--- config.mk ---
export PLATFORM = asap7
export DESIGN_NAME = ctrl_input_conditioner
export DESIGN_NICKNAME = d
export VERILOG_FILES = /design/src/rtl/ctrl_input_conditioner.sv
export SDC_FILE = /design/constraint.sdc
export NUM_CORES = 1
export LEC_CHECK = 0
export ABC_AREA = 1
export BUFFER_PORTS_ARGS = -buffer_cell BUFx2_ASAP7_75t_R
export CAP_MARGIN = 20
export CORE_MARGIN = 1
export CORE_UTILIZATION = 64
export CORNER = BC
export CTS_CLUSTER_SIZE = 24
export DETAILED_ROUTE_END_ITERATION = 10
export PLACE_DENSITY_LB_ADDON = 0.12
export RECOVER_POWER = 50
export REMOVE_ABC_BUFFERS = 1
export SLEW_MARGIN = 40
export SYNTH_ARGS = -nofsm -noshare
export SYNTH_HDL_FRONTEND = slang
export SYNTH_SLANG_ARGS = --single-unit
--- constraint.sdc ---
# times in ps, capacitances in fF
create_clock -name clk -period 520 [get_ports clk]
set_clock_uncertainty 20 [all_clocks]
set_input_delay 26 -clock clk [delete_from_list [all_inputs] [get_ports clk]]
set_output_delay 26 -clock clk [all_outputs]
set_load 0.5 [all_outputs]
--- src/rtl/ctrl_input_conditioner.sv ---
// ctrl_input_conditioner: board-pin front end for the 8-bit shift stage.
// Synchronises and debounces three active-low keys and an 8-bit switch bank,
// then drives clean pause/dir toggles, the load level, the parallel word and
// one-cycle press strobes. Every output comes straight from a flop.

module ctrl_input_conditioner #(
  parameter int DEBOUNCE_CYCLES = 16
) (
  input  logic       clk,
  input  logic       reset,
  input  logic [2:0] key_raw,
  input  logic [7:0] sw_raw,
  output logic       pause,
  output logic       dir,
  output logic       load,
  output logic [7:0] parallel_out,
  output logic [2:0] press_pulse
);

  localparam int CW_RAW = $clog2(DEBOUNCE_CYCLES);
  localparam int CW = (CW_RAW < 1) ? 1 : CW_RAW;
  localparam logic [CW-1:0] CNT_MAX = CW'(DEBOUNCE_CYCLES - 1);
  localparam logic [CW-1:0] CNT_ONE = CW'(1);

  // Synchroniser stages; keys idle high (released), switches idle low.
  logic [2:0]         keyMeta_q, keySync_q;
  logic [7:0]         swMeta_q, swSync_q;

  // Key debounce state.
  logic [2:0]         keyStable_q, keyStable_d;
  logic [2:0][CW-1:0] keyCnt_q, keyCnt_d;
  logic [2:0]         keyPress;

  // Switch-word debounce state.
  logic [7:0]         swPrev_q;
  logic [7:0]         swStable_q, swStable_d;
  logic [CW-1:0]      swCnt_q, swCnt_d;

  // Registered outputs.
  logic               pause_q, pause_d;
  logic               dir_q, dir_d;
  logic [2:0]         pulse_q;

  // Two-flop synchronisers for every raw board input.
  always_ff @(posedge clk or negedge reset) begin
    if (!reset) begin
      keyMeta_q <= 3'b111;
      keySync_q <= 3'b111;
      swMeta_q  <= 8'h00;
      swSync_q  <= 8'h00;
    end else begin
      keyMeta_q <= key_raw;
      keySync_q <= keyMeta_q;
      swMeta_q  <= sw_raw;
      swSync_q  <= swMeta_q;
    end
  end

  // Per-key debounce: count cycles the synchronised level disagrees with the
  // stable level and accept it once the disagreement has lasted long enough.
  always_comb begin
    keyStable_d = keyStable_q;
    keyCnt_d    = keyCnt_q;
    keyPress    = 3'b000;
    for (int i = 0; i < 3; i++) begin
      if (keySync_q[i] == keyStable_q[i]) begin
        keyCnt_d[i] = '0;
      end else if (keyCnt_q[i] == CNT_MAX) begin
        keyStable_d[i] = keySync_q[i];
        keyCnt_d[i]    = '0;
        keyPress[i]    = keyStable_q[i];
      end else begin
        keyCnt_d[i] = keyCnt_q[i] + CNT_ONE;
      end
    end
  end

  // Toggle outputs flip on the same edge a press is accepted.
  always_comb begin
    pause_d = pause_q ^ keyPress[0];
    dir_d   = dir_q ^ keyPress[1];
  end

  // Switch word debounce: the whole word must sit unchanged and differ from
  // the stable word for the full window, so a mid-count change restarts it.
  always_comb begin
    swStable_d = swStable_q;
    swCnt_d    = swCnt_q;
    if ((swSync_q != swPrev_q) || (swSync_q == swStable_q)) begin
      swCnt_d = '0;
    end else if (swCnt_q == CNT_MAX) begin
      swStable_d = swSync_q;
      swCnt_d    = '0;
    end else begin
      swCnt_d = swCnt_q + CNT_ONE;
    end
  end

  // State registers for debounce, toggles and press strobes.
  always_ff @(posedge clk or negedge reset) begin
    if (!reset) begin
      keyStable_q <= 3'b111;
      keyCnt_q    <= '0;
      swPrev_q    <= 8'h00;
      swStable_q  <= 8'h00;
      swCnt_q     <= '0;
      pause_q     <= 1'b0;
      dir_q       <= 1'b0;
      pulse_q     <= 3'b000;
    end else begin
      keyStable_q <= keyStable_d;
      keyCnt_q    <= keyCnt_d;
      swPrev_q    <= swSync_q;
      swStable_q  <= swStable_d;
      swCnt_q     <= swCnt_d;
      pause_q     <= pause_d;
      dir_q       <= dir_d;
      pulse_q     <= keyPress;
    end
  end

  assign pause        = pause_q;
  assign dir          = dir_q;
  assign load         = keyStable_q[2];
  assign parallel_out = swStable_q;
  assign press_pulse  = pulse_q;

endmodule

--- asap7_excerpts/config.mk ---
# Excerpt of asap7/config.mk
# The design's config.mk overrides what is set with ?=.
export DONT_USE_CELLS          = *x1p*_ASAP7* *xp*_ASAP7*
export DONT_USE_CELLS          += SDF* ICG*
export PLACE_DENSITY ?= 0.60
export MIN_ROUTING_LAYER       ?= M2
export MIN_CLK_ROUTING_LAYER   ?= M4
export MAX_ROUTING_LAYER       ?= M7
--- asap7_excerpts/tech.lef ---
# Excerpt of asap7/lef/asap7_tech_1x_201209.lef
LAYER M1
  TYPE ROUTING ;
  DIRECTION VERTICAL ;
  PITCH 0.036 ;
  WIDTH 0.018 ;
END M1
LAYER M2
  TYPE ROUTING ;
  DIRECTION HORIZONTAL ;
  WIDTH 0.018 ;
  PITCH 0.045 0.036 ;
END M2
LAYER M3
  TYPE ROUTING ;
  DIRECTION VERTICAL ;
  PITCH 0.036 ;
  WIDTH 0.018 ;
END M3
LAYER M4
  TYPE ROUTING ;
  DIRECTION HORIZONTAL ;
  PITCH 0.048 ;
  WIDTH 0.024 ;
END M4
LAYER M5
  TYPE ROUTING ;
  DIRECTION VERTICAL ;
  PITCH 0.048 ;
  WIDTH 0.024 ;
END M5
LAYER M6
  TYPE ROUTING ;
  DIRECTION HORIZONTAL ;
  PITCH 0.064 ;
  WIDTH 0.032 ;
END M6
LAYER M7
  TYPE ROUTING ;
  DIRECTION VERTICAL ;
  PITCH 0.064 ;
  WIDTH 0.032 ;
  TYPE ROUTING ;
  DIRECTION VERTICAL ;
END M7
# Excerpt of asap7/lef/asap7sc7p5t_28_R_1x_220121a.lef
SITE asap7sc7p5t
  CLASS CORE ;
  SIZE 0.054 BY 0.270 ;
END asap7sc7p5t
--- asap7_excerpts/setRC.tcl ---
# Excerpt of asap7/setRC.tcl
# kohm/um and fF/um, for estimates until the routed wires are extracted.
set_layer_rc -layer M2 -resistance 4.62311E-02 -capacitance 1.84542E-01
set_layer_rc -layer M3 -resistance 3.63251E-02 -capacitance 1.53955E-01
set_layer_rc -layer M4 -resistance 2.03083E-02 -capacitance 1.89434E-01
set_layer_rc -layer M5 -resistance 1.93005E-02 -capacitance 1.71593E-01
set_layer_rc -layer M6 -resistance 1.18619E-02 -capacitance 1.76146E-01
set_layer_rc -layer M7 -resistance 1.25311E-02 -capacitance 1.47030E-01
set_wire_rc -signal -resistance 3.23151E-02 -capacitance 1.73323E-01
set_wire_rc -clock -resistance 5.13971E-02 -capacitance 1.44549E-01
--- asap7_excerpts/cells.lib ---
/* An excerpt, not the whole library; the values are those that the flow read. Cells: for some kinds
   of gate, the type with the most instances after synthesis of run 1. Some cells of the worst setup
   path after synthesis of run 1 are included. Delay tables are given for some arcs of that path,
   cut to the rows and columns near its slews and loads. Of an arc's conditions, only those that set
   its delay on the path are kept. All files have the units and conditions of the first. Everything
   else is left out. */
/* asap7/lib/NLDM/asap7sc7p5t_INVBUF_RVT_FF_nldm_220122.lib.gz */
library (asap7sc7p5t_INVBUF_RVT_FF_nldm_211120) {
  delay_model : table_lookup;
  capacitive_load_unit (1,ff);
  leakage_power_unit : "1pW";
  time_unit : "1ps";
  voltage_unit : "1V";
  nom_temperature : 0;
  nom_voltage : 0.77;
  operating_conditions (PVT_0P77V_0C) {
    process : 1;
    temperature : 0;
    voltage : 0.77;
  }
  lu_table_template (delay_template_7x7_x1) {
    variable_1 : input_net_transition;
    variable_2 : total_output_net_capacitance;
  }
  cell (BUFx12f_ASAP7_75t_R) {
    area : 0.26244;
    pin (Y) {
      direction : output;
      function : "A";
      max_capacitance : 368.64;
      timing () {
        related_pin : "A";
        timing_sense : positive_unate;
        timing_type : combinational;
        cell_rise (delay_template_7x7_x1) {
          index_1 ("10, 20");
          index_2 ("11.52, 23.04");
          values ( \
            "15.1454, 18.3575", \
            "17.655, 20.8807" \
          );
        }
      }
    }
    pin (A) {
      direction : input;
      capacitance : 2.60175;
      rise_capacitance : 2.60175;
      fall_capacitance : 2.59691;
    }
  }
  cell (INVx1_ASAP7_75t_R) {
    area : 0.04374;
    leakage_power () {
      value : 32.6162;
    }
    pin (Y) {
      direction : output;
      function : "!A";
      max_capacitance : 46.08;
    }
    pin (A) {
      direction : input;
      capacitance : 0.683716;
      rise_capacitance : 0.683678;
      fall_capacitance : 0.683716;
    }
  }
}
/* asap7/lib/NLDM/asap7sc7p5t_SIMPLE_RVT_FF_nldm_211120.lib.gz */
library (asap7sc7p5t_SIMPLE_RVT_FF_nldm_250407) {
  lu_table_template (delay_template_7x7) {
    variable_1 : input_net_transition;
    variable_2 : total_output_net_capacitance;
  }
  cell (AND3x4_ASAP7_75t_R) {
    area : 0.20412;
    pin (Y) {
      direction : output;
      function : "(A * B * C)";
      max_capacitance : 184.32;
      timing () {
        related_pin : "A";
        timing_sense : positive_unate;
        timing_type : combinational;
        cell_rise (delay_template_7x7) {
          index_1 ("10, 20");
          index_2 ("2.88, 5.76, 11.52");
          values ( \
            "20.2761, 23.2272, 28.1232", \
            "23.0439, 25.983, 30.875" \
          );
        }
      }
    }
    pin (A) {
      direction : input;
      capacitance : 1.08526;
      rise_capacitance : 1.08323;
      fall_capacitance : 1.08526;
    }
    pin (B) {
      direction : input;
      capacitance : 1.04071;
      rise_capacitance : 1.04071;
      fall_capacitance : 1.00843;
    }
    pin (C) {
      direction : input;
      capacitance : 1.07619;
      rise_capacitance : 1.07619;
      fall_capacitance : 1.0428;
    }
  }
  cell (NAND2x1_ASAP7_75t_R) {
    area : 0.08748;
    cell_leakage_power : 73.0228;
    leakage_power () {
      value : 73.0228;
    }
    pin (Y) {
      direction : output;
      function : "(!A) + (!B)";
      max_capacitance : 46.08;
      timing () {
        related_pin : "A";
        timing_sense : negative_unate;
        timing_type : combinational;
        cell_rise (delay_template_7x7) {
          index_1 ("10, 20");
          index_2 ("0.72, 1.44, 2.88");
          values ( \
            "9.39398, 11.4082, 15.3268", \
            "12.2943, 14.6909, 18.764" \
          );
        }
      }
    }
    pin (A) {
      direction : input;
      capacitance : 1.07898;
      rise_capacitance : 1.07898;
      fall_capacitance : 1.04531;
    }
    pin (B) {
      direction : input;
      capacitance : 1.08055;
      rise_capacitance : 1.07894;
      fall_capacitance : 1.08055;
    }
  }
  cell (NOR2x1_ASAP7_75t_R) {
    area : 0.08748;
    cell_leakage_power : 45.8729;
    leakage_power () {
      value : 45.8729;
    }
    pin (Y) {
      direction : output;
      function : "(!A * !B)";
      max_capacitance : 46.08;
      timing () {
        related_pin : "A";
        timing_sense : negative_unate;
        timing_type : combinational;
        cell_fall (delay_template_7x7) {
          index_1 ("10, 20, 40");
          index_2 ("0.72, 1.44");
          values ( \
            "8.47459, 10.2766", \
            "10.7685, 13.0528", \
            "13.8616, 16.8677" \
          );
        }
      }
    }
    pin (A) {
      direction : input;
      capacitance : 1.08944;
      rise_capacitance : 1.05275;
      fall_capacitance : 1.08944;
    }
    pin (B) {
      direction : input;
      capacitance : 1.10419;
      rise_capacitance : 1.10419;
      fall_capacitance : 1.10223;
    }
  }
  cell (NOR2x2_ASAP7_75t_R) {
    area : 0.1458;
    pin (Y) {
      direction : output;
      function : "(!A * !B)";
      max_capacitance : 92.16;
      timing () {
        related_pin : "B";
        timing_sense : negative_unate;
        timing_type : combinational;
        cell_rise (delay_template_7x7) {
          index_1 ("10, 20");
          index_2 ("2.88, 5.76, 11.52");
          values ( \
            "9.57951, 13.4041, 20.9057", \
            "12.0381, 16.54, 24.08" \
          );
        }
      }
    }
    pin (A) {
      direction : input;
      capacitance : 2.10831;
      rise_capacitance : 2.03878;
      fall_capacitance : 2.10831;
    }
    pin (B) {
      direction : input;
      capacitance : 2.22658;
      rise_capacitance : 2.22658;
      fall_capacitance : 2.22236;
    }
  }
  cell (XOR2x1_ASAP7_75t_R) {
    area : 0.17496;
    pin (Y) {
      direction : output;
      function : "(A * !B) + (!A * B)";
      max_capacitance : 46.08;
      timing () {
        related_pin : "A";
        timing_sense : positive_unate;
        timing_type : combinational;
        when : "!B";
        cell_rise (delay_template_7x7) {
          index_1 ("40, 80");
          index_2 ("0.72, 1.44");
          values ( \
            "19.9929, 22.0426", \
            "24.1297, 26.1834" \
          );
        }
      }
    }
    pin (A) {
      direction : input;
      capacitance : 1.70045;
      rise_capacitance : 1.70045;
      fall_capacitance : 1.6877;
    }
    pin (B) {
      direction : input;
      capacitance : 1.69692;
      rise_capacitance : 1.69692;
      fall_capacitance : 1.63552;
    }
  }
}
/* asap7/lib/NLDM/asap7sc7p5t_SEQ_RVT_FF_nldm_220123.lib */
library (asap7sc7p5t_SEQ_RVT_FF_nldm_220123) {
  lu_table_template (delay_template_7x7) {
    variable_1 : input_net_transition;
    variable_2 : total_output_net_capacitance;
  }
  cell (DFFASRHQNx1_ASAP7_75t_R) {
    area : 0.37908;
    leakage_power () {
      value : 190.671;
    }
    pin (QN) {
      direction : output;
      function : "IQN";
      max_capacitance : 46.08;
      timing () {
        related_pin : "CLK";
        timing_sense : non_unate;
        timing_type : rising_edge;
        cell_rise (delay_template_7x7) {
          index_1 ("5, 10, 20");
          index_2 ("2.88, 5.76, 11.52");
          values ( \
            "46.3054, 55.9834, 72.4464", \
            "47.8334, 57.5094, 74.0094", \
            "50.5411, 60.2201, 76.7139" \
          );
        }
      }
    }
    pin (CLK) {
      direction : input;
      capacitance : 0.503152;
      rise_capacitance : 0.503152;
      fall_capacitance : 0.502958;
    }
    pin (D) {
      direction : input;
      capacitance : 0.623429;
      rise_capacitance : 0.623429;
      fall_capacitance : 0.620511;
    }
    pin (RESETN) {
      direction : input;
      capacitance : 0.802909;
      rise_capacitance : 0.802909;
      fall_capacitance : 0.800303;
    }
    pin (SETN) {
      direction : input;
      capacitance : 1.16446;
      rise_capacitance : 1.16211;
      fall_capacitance : 1.16446;
    }
    ff (IQN,IQNN) {
      clear : "!SETN";
      clocked_on : "CLK";
      next_state : "!D";
      preset : "!RESETN";
    }
  }
}
# Cells and area after synthesis of run 1, for the excerpt's cell types
[synth_cells_by_type]
columns = ["cell", "count", "total_area_um2"]
rows = [
  ["DFFASRHQNx1", 62, 23.503],
  ["INVx1", 54, 2.362],
  ["NOR2x1", 20, 1.750],
  ["NAND2x1", 19, 1.662],
  ["XOR2x1", 8, 1.400],
  ["NOR2x2", 6, 0.875],
  ["AND3x4", 2, 0.408],
  ["BUFx12f", 1, 0.262],
  ["other types (14)", 84, 11.926],
  ["total", 256, 44.148],
]

# Cell delays on the worst setup path before layout of run 1
# No wires, ideal clock.
[synth_path_start]
path_kind = "register to register"
launch_clock_arrival_ps = 0.0
[synth_arcs]
columns = ["cell", "pins", "edge_in_out", "input_transition_ps", "fanout", "output_load_fF", "arc_delay_ps"]
rows = [
  ["DFFASRHQNx1", "CLK to QN", "rise to rise", 0.0, 5, 6.02, 55.2],
  ["XOR2x1", "A to Y", "rise to rise", 45.3, 1, 1.05, 21.5],
  ["NOR2x1", "A to Y", "rise to fall", 18.0, 1, 1.05, 11.3],
  ["NAND2x1", "A to Y", "fall to rise", 12.2, 1, 1.10, 11.1],
  ["NOR2x1", "B to Y", "rise to fall", 12.9, 1, 2.22, 11.8],
  ["NOR2x2", "B to Y", "fall to rise", 16.2, 2, 4.02, 12.8],
  ["BUFx12f", "A to Y", "rise to rise", 17.3, 10, 22.97, 20.2],
  ["AND3x4", "A to Y", "rise to rise", 17.2, 1, 0.62, 20.0],
]
[synth_capture]
t_arrival_ps = 163.8
required_ps = 485.3
setup_slack_ps = 321.5

==> run_summary.xml, run 1 <==
<?xml version="1.0" encoding="UTF-8"?>
<metrics>
  <group name="floorplan">
    <metric name="start_util" unit="">0.6597</metric>
    <metric name="die_area" unit="um^2">106.2</metric>
    <metric name="die_width" unit="um">10.31</metric>
    <metric name="placement_rows" unit="">30</metric>
    <metric name="num_io_pins" unit="">27</metric>
    <metric name="core_area" unit="um^2">66.92</metric>
    <metric name="fp.dieH" unit="um">10.31</metric>
  </group>
  <group name="setup_path">
    <metric name="largest_fanout_on_the_critical_path" unit="">9</metric>
    <metric name="start_kind" unit="">flop</metric>
    <metric name="setup.reg_to_reg.worst_slack" unit="ps">268</metric>
    <metric name="worst_endpoint_data_arrival_time" unit="ps">272</metric>
    <metric name="endpoint_kind" unit="">flop</metric>
    <metric name="crit_type" unit="">reg2reg</metric>
    <metric name="cp.required" unit="ps">539</metric>
  </group>
  <group name="timing">
    <metric name="final_hold_viol_count" unit="">0</metric>
    <metric name="rsz0062_at_grt" unit="">false</metric>
    <metric name="maxSlewViolCount" unit="">0</metric>
    <metric name="achievable-frequency" unit="MHz">3962</metric>
    <metric name="min_period" unit="ps">252.4</metric>
    <metric name="totalNegativeSetupSlack" unit="ps">0</metric>
    <metric name="finalSetupViolations" unit="">0</metric>
    <metric name="final.period_utilization" unit="">0.4854</metric>
    <metric name="worst_pin_slew" unit="ps">138.1</metric>
    <metric name="worst_slew_margin_rel" unit="">0.5684</metric>
    <metric name="setup_ws" unit="ps">267.6</metric>
  </group>
  <group name="clock_tree">
    <metric name="cts_root_buf" unit="">BUFx2</metric>
    <metric name="cts_sinks" unit="">62</metric>
    <metric name="cts.clk_slew.worst_paths" unit="ps">22</metric>
    <metric name="tritoncts" unit="">built</metric>
    <metric name="post_cts_resize_count" unit="">0</metric>
    <metric name="cts_made_buffers" unit="">9</metric>
    <metric name="clock_tree.buffer_depth" unit="">2</metric>
    <metric name="clock_latency" unit="ps">44</metric>
    <metric name="cts_htree_levels" unit="">3</metric>
  </group>
  <group name="logic_synthesis">
    <metric name="synth_xor_area_frac" unit="">0.1288</metric>
    <metric name="ys.warnings.count" unit="">1</metric>
    <metric name="post_synth_instance_area" unit="um^2">44.15</metric>
    <metric name="top_area_cell_type_share_of_the_netlist_area" unit="">0.5324</metric>
    <metric name="netlist_instances" unit="">256</metric>
    <metric name="flop_and_latch_count_out_of_synthesis" unit="">62</metric>
    <metric name="synth.top_cells.by_area" unit="">DFFASRHQNx1 53%, INVx1 5.4%, NAND3x2 4.6%</metric>
    <metric name="post_synth.cell_area_avg" unit="um^2">0.1725</metric>
    <metric name="synthAdderAreaFrac" unit="">0</metric>
    <metric name="yosysUniqueCellTypes" unit="">22</metric>
    <metric name="ys_seq_area_frac" unit="">0.5324</metric>
    <metric name="post-synth-top-area-cell" unit="">DFFASRHQNx1</metric>
    <metric name="synth-compound-area-share" unit="">0.04095</metric>
    <metric name="post_synth_and_or_nand_nor_area_fraction" unit="">0.2328</metric>
    <metric name="largest_family_of_logic_cells_by_synthesized_area" unit="">simple AND/OR/NAND/NOR gates</metric>
  </group>
  <group name="min_path">
    <metric name="hold_path_class" unit="">in2reg</metric>
  </group>
  <group name="placement">
    <metric name="dpl_cell_area" unit="um^2">50.61</metric>
    <metric name="port_buffers" unit="">26</metric>
    <metric name="dpl_worst_slack" unit="ps">271.3</metric>
    <metric name="hpwlAfterDp" unit="um">457.7</metric>
    <metric name="routabilityCongestion" unit="">0.5207</metric>
  </group>
  <group name="power_and_ir_drop">
    <metric name="power.total" unit="W">0.0002990</metric>
    <metric name="vdd_ir_drop_max" unit="V">0.001546</metric>
    <metric name="p_per_area" unit="nW/um^2">5422</metric>
    <metric name="cellLeakagePower" unit="nW">26.47</metric>
  </group>
  <group name="routing">
    <metric name="drt_first_pass_iters" unit="">4</metric>
    <metric name="route.antenna.remaining_nets" unit="">0</metric>
    <metric name="routed-via-count" unit="">2478</metric>
    <metric name="detailedRoute.firstIterationViolations" unit="">19</metric>
    <metric name="route.detailed.wl_per_inst" unit="um">1.394</metric>
    <metric name="detail_route.vias_per_cell" unit="">5.329</metric>
    <metric name="route.detailed.drc" unit="">0</metric>
    <metric name="drt-total-wl" unit="um">648</metric>
  </group>
  <group name="layout">
    <metric name="postLayoutCellArea" unit="um^2">55.14</metric>
    <metric name="area_growth_syn_to_layout" unit="%">24.90</metric>
    <metric name="antenna_cells_inserted" unit="">0</metric>
    <metric name="nets" unit="">415</metric>
    <metric name="drive_above_1_share" unit="">0.3704</metric>
    <metric name="n_fill_cell" unit="">285</metric>
  </group>
  <group name="global_routing">
    <metric name="first_global_vias" unit="">2511</metric>
    <metric name="grt_usage" unit="">0.08130</metric>
    <metric name="global_route_wire_length_before_repair" unit="mm">1.103</metric>
    <metric name="grt_overflow" unit="">0</metric>
    <metric name="largest_net_degree_at_the_start_of_global_routing" unit="">25</metric>
  </group>
  <group name="status">
    <metric name="status" unit="">completed</metric>
  </group>
  <group name="flow_run">
    <metric name="max_cap_violations" unit="">0</metric>
  </group>
</metrics>
[cells in the mapped netlist, drive strengths merged]
| cell | count |
|---|---|
| INV | 55 |
| AND2 | 7 |
| XOR2 | 16 |
| BUF | 2 |
| AND3 | 12 |
| NAND2 | 32 |
| TIEHI | 1 |
| XNOR2 | 18 |
| NAND3 | 8 |
| DFFASRHQN | 62 |
| NOR2 | 26 |
| OA21 | 6 |
| AO21 | 3 |
| OAI21 | 8 |
[sequential cells by signal (all words and copies together) (netlist names), 4 cells and up]
register and count:
swMeta_q 8, swPrev_q 8, keyCnt_q 12, swSync_q 8, swCnt_q 4, parallel_out 8
[cells by family (layout without fill, tap and decap cells)]
kind of cell | Yosys count | count (layout)
and+or+nand+nor | 85 | 85
DFF | 62 | 62
buffers and inverters | 57 | 145
xor gates and xnor gates | 34 | 34
AOI/OAI and AO/OA | 17 | 17
other | 1 | 62
[placed cells by master, fill, tap and decap left out]
master,instances
BUFx2,87
DFFASRHQNx1,62
TIEHIx1,62
INVx1,54
NOR2x1,20
NAND2x1,19
NAND2x2,13
XNOR2x2,10
AND3x1,10
XNOR2x1,8
XOR2x1,8
XOR2x2,8
OAI21x1,8
AND2x2,7
NAND3x2,7
NOR2x2,6
OA21x2,6
AO21x1,3
AND3x4,2
BUFx12,2
INVx2,1
NAND3x1,1
BUFx8,1
[area by class of cell]
cell class	count	area (um^2)	share of cell area
Sequential cell	62	23.50	0.4262
Multi-Input combinational cell	136	17.77	0.3223
Timing Repair Buffer	76	5.540	0.1005
Tie cell	62	2.712	0.04918
Inverter	55	2.420	0.04389
Tap cell	60	1.750	0.03173
Clock buffer	14	1.443	0.02618
[per-layer routing]
metal / up-vias / wire [um] / track usage
M2: 1379 / 190 / 0.1448
M6: 0 / 0 / 0
M3: 115 / 392 / 0.1940
M1: 949 / - / -
M7: - / 0 / 0
M4: 35 / 41 / 0.02096
M5: 0 / 23 / 0.03271
[final timing paths]
kind	cells after the start	start	endpoint
max in group asynchronous	6	reset	swSync_q[0]$_DFF_PN0_
worst min register to register	1	swMeta_q[6]$_DFF_PN0_	swSync_q[6]$_DFF_PN0_
min in group asynchronous	5	reset	press_pulse[0]$_DFF_PN0_
worst min-delay path	5	sw_raw[1]	swMeta_q[1]$_DFF_PN0_
worst max-delay path	4	swCnt_q[0]$_DFF_PN0_	swCnt_q[3]$_DFF_PN0_
worst max register to register	4	swCnt_q[0]$_DFF_PN0_	swCnt_q[3]$_DFF_PN0_
[through the flow]
stage	hold slack, ps	utilization	std cells
final	7.240	0.8240	465
after global routing	3.481	0.8240	465
after CTS	1.488	0.8301	465
after detailed placement	7.108	0.7562	403
after global placement	7.029	0.7479	401
after floorplan	-19.79	-	315
[critical path, cell delays in order (launching register included)]
cell,delay [ps]
DFFASRHQNx1,55
NOR2x2,16
AND3x1,77
INVx2,44
AND3x4,34
[power by group]
part	switching [W]	internal [W]
clock network	0.0000587	0.0000621
registers	0.00000676	0.000128
logic	0.0000226	0.0000207
[timing repair]
item                      in CTS  in global routing
hold buffers                  48                  0
setup buffers                  0                  0
hold endpoints to repair      31                  0
No activity file was read; power rests on OpenSTA's default activity.
==> run 2: changes to the inputs <==
- ABC_AREA: 1 -> 0
- CORE_UTILIZATION: 64 -> 53
- clock period: 520 -> 229 ps (I/O delays scaled with it)
==> run 2 against run 1 <==
Net effect: via count down 8.7%; maximum frequency up 12%; total power up 120%; clock power up 120%; die area down 0.99%; largest cell class unchanged; sequential power up 130%.
==> run_summary.xml, run 2 <==
<?xml version="1.0" encoding="UTF-8"?>
<metrics>
  <group name="status">
    <metric name="status" unit="">completed</metric>
  </group>
  <group name="clock_tree">
    <metric name="clock_tree.buffer_depth" unit="">2</metric>
    <metric name="clock_latency" unit="ps">44</metric>
    <metric name="cts_root_buf" unit="">BUFx2</metric>
    <metric name="cts.clk_slew.worst_paths" unit="ps">21</metric>
    <metric name="cts_made_buffers" unit="">9</metric>
    <metric name="postCtsSetupRepairBufs" unit="">0</metric>
    <metric name="cts_sinks" unit="">62</metric>
    <metric name="cts_htree_levels" unit="">3</metric>
    <metric name="tritoncts" unit="">built</metric>
  </group>
  <group name="placement">
    <metric name="place.detailed.instances" unit="">343</metric>
    <metric name="port_buffers" unit="">26</metric>
    <metric name="routabilityCongestion" unit="">0.5702</metric>
    <metric name="hpwlAfterDp" unit="um">352.2</metric>
    <metric name="dpl_cell_area" unit="um^2">42.89</metric>
    <metric name="dpl_worst_slack" unit="ps">9.458</metric>
  </group>
  <group name="routing">
    <metric name="wl_m3" unit="um">305</metric>
    <metric name="routed-wl-m4" unit="um">47</metric>
    <metric name="route.detailed.wl_per_inst" unit="um">1.366</metric>
    <metric name="route.antenna.remaining_nets" unit="">0</metric>
    <metric name="drt_first_pass_iters" unit="">2</metric>
    <metric name="route.detailed.drc" unit="">0</metric>
    <metric name="detail_route.vias_per_cell" unit="">5.414</metric>
    <metric name="routed-via-count" unit="">2263</metric>
    <metric name="detailedRoute.firstIterationViolations" unit="">46</metric>
    <metric name="drt-total-wl" unit="um">571</metric>
    <metric name="detail_route.wirelength.m2" unit="um">190</metric>
  </group>
  <group name="min_path">
    <metric name="hold_path_class" unit="">in2reg</metric>
  </group>
  <group name="logic_synthesis">
    <metric name="post-synth-top-area-cell" unit="">DFFASRHQNx1</metric>
    <metric name="netlist_top_cells_count" unit="">62 x DFFASRHQNx1, 38 x INVx1, 16 x XOR2x2, 12 x AND3x1</metric>
    <metric name="synth-async-reset-ratio" unit="">1.000</metric>
    <metric name="synth.top_cells.by_area" unit="">DFFASRHQNx1 65%, XOR2x2 7.1%, INVx1 4.6%</metric>
    <metric name="post_synth_instance_area" unit="um^2">36.12</metric>
    <metric name="top_area_cell_type_share_of_the_netlist_area" unit="">0.6508</metric>
    <metric name="netlist_instances" unit="">190</metric>
    <metric name="synth_ff_type" unit="">DFFASRHQNx1</metric>
    <metric name="post_synth.cell_area_avg" unit="um^2">0.1901</metric>
    <metric name="ys.warnings.count" unit="">1</metric>
    <metric name="flop_and_latch_count_out_of_synthesis" unit="">62</metric>
    <metric name="yosysUniqueCellTypes" unit="">22</metric>
    <metric name="post-synth-top-count-cell" unit="">DFFASRHQNx1</metric>
    <metric name="ys_seq_area_frac" unit="">0.6508</metric>
  </group>
  <group name="power_and_ir_drop">
    <metric name="power.total" unit="W">0.0006582</metric>
    <metric name="p_per_area" unit="nW/um^2">13520</metric>
    <metric name="vdd_ir_drop_max" unit="V">0.003201</metric>
    <metric name="cellLeakagePower" unit="nW">21.70</metric>
  </group>
  <group name="global_routing">
    <metric name="grt_overflow" unit="">0</metric>
    <metric name="first_global_vias" unit="">2219</metric>
    <metric name="global_route_wire_length_before_repair" unit="um">969</metric>
    <metric name="grt_usage" unit="">0.07609</metric>
    <metric name="largest_net_degree_at_the_start_of_global_routing" unit="">32</metric>
  </group>
  <group name="layout">
    <metric name="post-route-util" unit="">0.7322</metric>
    <metric name="most-common-layout-cells" unit="">101 x BUFx2, 62 x DFFASRHQNx1, 62 x TIEHIx1</metric>
    <metric name="n_fill_cell" unit="">339</metric>
    <metric name="finalNonFillerCells" unit="">418</metric>
    <metric name="largest_register_ffs" unit="">12</metric>
    <metric name="area_growth_syn_to_layout" unit="%">34.80</metric>
    <metric name="antenna_cells_inserted" unit="">0</metric>
    <metric name="drive_above_1_share" unit="">0.4441</metric>
    <metric name="nets" unit="">367</metric>
    <metric name="mostFrequentLayoutCell" unit="">BUFx2</metric>
    <metric name="register_with_the_most_flip_flops" unit="">keyCnt_q</metric>
    <metric name="postLayoutCellArea" unit="um^2">48.68</metric>
  </group>
  <group name="timing">
    <metric name="maxSlewViolCount" unit="">0</metric>
    <metric name="rsz0062_at_grt" unit="">true</metric>
    <metric name="final.period_utilization" unit="">0.9849</metric>
    <metric name="final_hold_viol_count" unit="">0</metric>
    <metric name="min_period" unit="ps">225.5</metric>
    <metric name="achievable-frequency" unit="MHz">4434</metric>
    <metric name="finalSetupViolations" unit="">0</metric>
    <metric name="setup_ws" unit="ps">3.465</metric>
    <metric name="worst_pin_slew" unit="ps">113.4</metric>
    <metric name="worst_slew_margin_rel" unit="">0.6455</metric>
  </group>
  <group name="floorplan">
    <metric name="placement_rows" unit="">30</metric>
    <metric name="core_area" unit="um^2">66.48</metric>
    <metric name="die_area" unit="um^2">105.1</metric>
    <metric name="fp.dieH" unit="um">10.25</metric>
    <metric name="num_io_pins" unit="">27</metric>
    <metric name="die_width" unit="um">10.25</metric>
    <metric name="start_util" unit="">0.5432</metric>
  </group>
  <group name="setup_path">
    <metric name="crit_type" unit="">reg2reg</metric>
    <metric name="worst_endpoint_data_arrival_time" unit="ps">243</metric>
    <metric name="endpoint_kind" unit="">flop</metric>
    <metric name="start_kind" unit="">flop</metric>
    <metric name="cp.required" unit="ps">247</metric>
    <metric name="largest_fanout_on_the_critical_path" unit="">13</metric>
  </group>
  <group name="flow_run">
    <metric name="max_cap_violations" unit="">0</metric>
  </group>
</metrics>
[run 2: changes by cell type in the layout (fill, tap and decap cells not counted), moves of 5 or more]
cell     previous run  this run
NOR2x1             20         1
INVx1              54        38
NAND2x1            19         4
BUFx2              87       101
NAND2x2            13         0
AOI21x1             0        10
AND4x2              0         9
XNOR2x1             8         0
XOR2x1              8         0
XOR2x2              8        16
NAND3x2             7         1
NOR2x2              6         0
BUFx3               0         5
OA21x2              6         1
[run 2: repair_timing]
item	4_1_cts	5_1_grt
hold endpoints to repair	42	0
setup endpoints to repair	0	1
gates resized for setup	0	0
hold buffers	60	0
[run 2: worst paths after layout]
path	startpoint	end	slack, ps	cells after the start
worst max-delay path	swSync_q[3]$_DFF_PN0_	parallel_out[0]$_DFFE_PN0P_	3	5
worst min-delay path	sw_raw[0]	swMeta_q[0]$_DFF_PN0_	4	6
worst max register to register	swSync_q[3]$_DFF_PN0_	parallel_out[0]$_DFFE_PN0P_	3	5
worst min register to register	swMeta_q[2]$_DFF_PN0_	swSync_q[2]$_DFF_PN0_	9	1
max in group asynchronous	reset	keyMeta_q[0]$_DFF_PN1_	124	5
min in group asynchronous	reset	parallel_out[3]$_DFFE_PN0P_	7	5
[run 2: area by class of cell]
class / count / area [um^2] / area share
Sequential cell: 62 / 23.50 / 0.4828
Multi-Input combinational cell: 87 / 10.67 / 0.2192
Timing Repair Buffer: 94 / 6.926 / 0.1423
Tie cell: 62 / 2.712 / 0.05571
Tap cell: 60 / 1.750 / 0.03594
Inverter: 38 / 1.662 / 0.03414
Clock buffer: 15 / 1.458 / 0.02995
[run 2: metal layers]
| layer | vias up | track usage | part of all wire |
|---|---|---|---|
| M4 | 27 | 0.02548 | 0.082 |
| M3 | 114 | 0.1606 | 0.53 |
| M1 | 856 | - | - |
| M2 | 1266 | 0.1490 | 0.33 |
| M7 | - | 0 | 0 |
| M6 | 0 | 0 | 0 |
| M5 | 0 | 0.03853 | 0.047 |
[run 2: kinds of logic (layout without fill, tap and decap cells)]
| logic type | after synthesis | after routing | share of synthesized area |
|---|---|---|---|
| AO/OA/AOI/OAI | 15 | 15 | 0.04804 |
| XOR/XNOR | 26 | 26 | 0.1155 |
| buffers and inverters | 40 | 147 | 0.05248 |
| flip-flops | 62 | 62 | 0.6508 |
| other | 1 | 62 | 0.001211 |
| AND/OR/NAND/NOR | 46 | 46 | 0.1320 |
[run 2: critical path: stages (launching register included)]
cell and delay (ps):
DFFASRHQNx1 54, XOR2x2 23, OR4x1 25, OR5x2 51, NAND3x2 32, AOI21x1 10
[run 2: through the flow]
step | hold WS (ps) | TNS, ps
CTS | 1.746 | 0
global placement | -7.490 | 0
detailed placement | -7.438 | 0
global route | 1.602 | -0.1489
finish | 3.781 | 0
floorplan | -34.34 | 0
[run 2: where the power goes]
part           switching, W  total [W]  internal [W]
combinational     0.0000356  0.0000812     0.0000456
clock              0.000135   0.000272      0.000137
sequential        0.0000131   0.000305      0.000292
total              0.000184   0.000658      0.000474
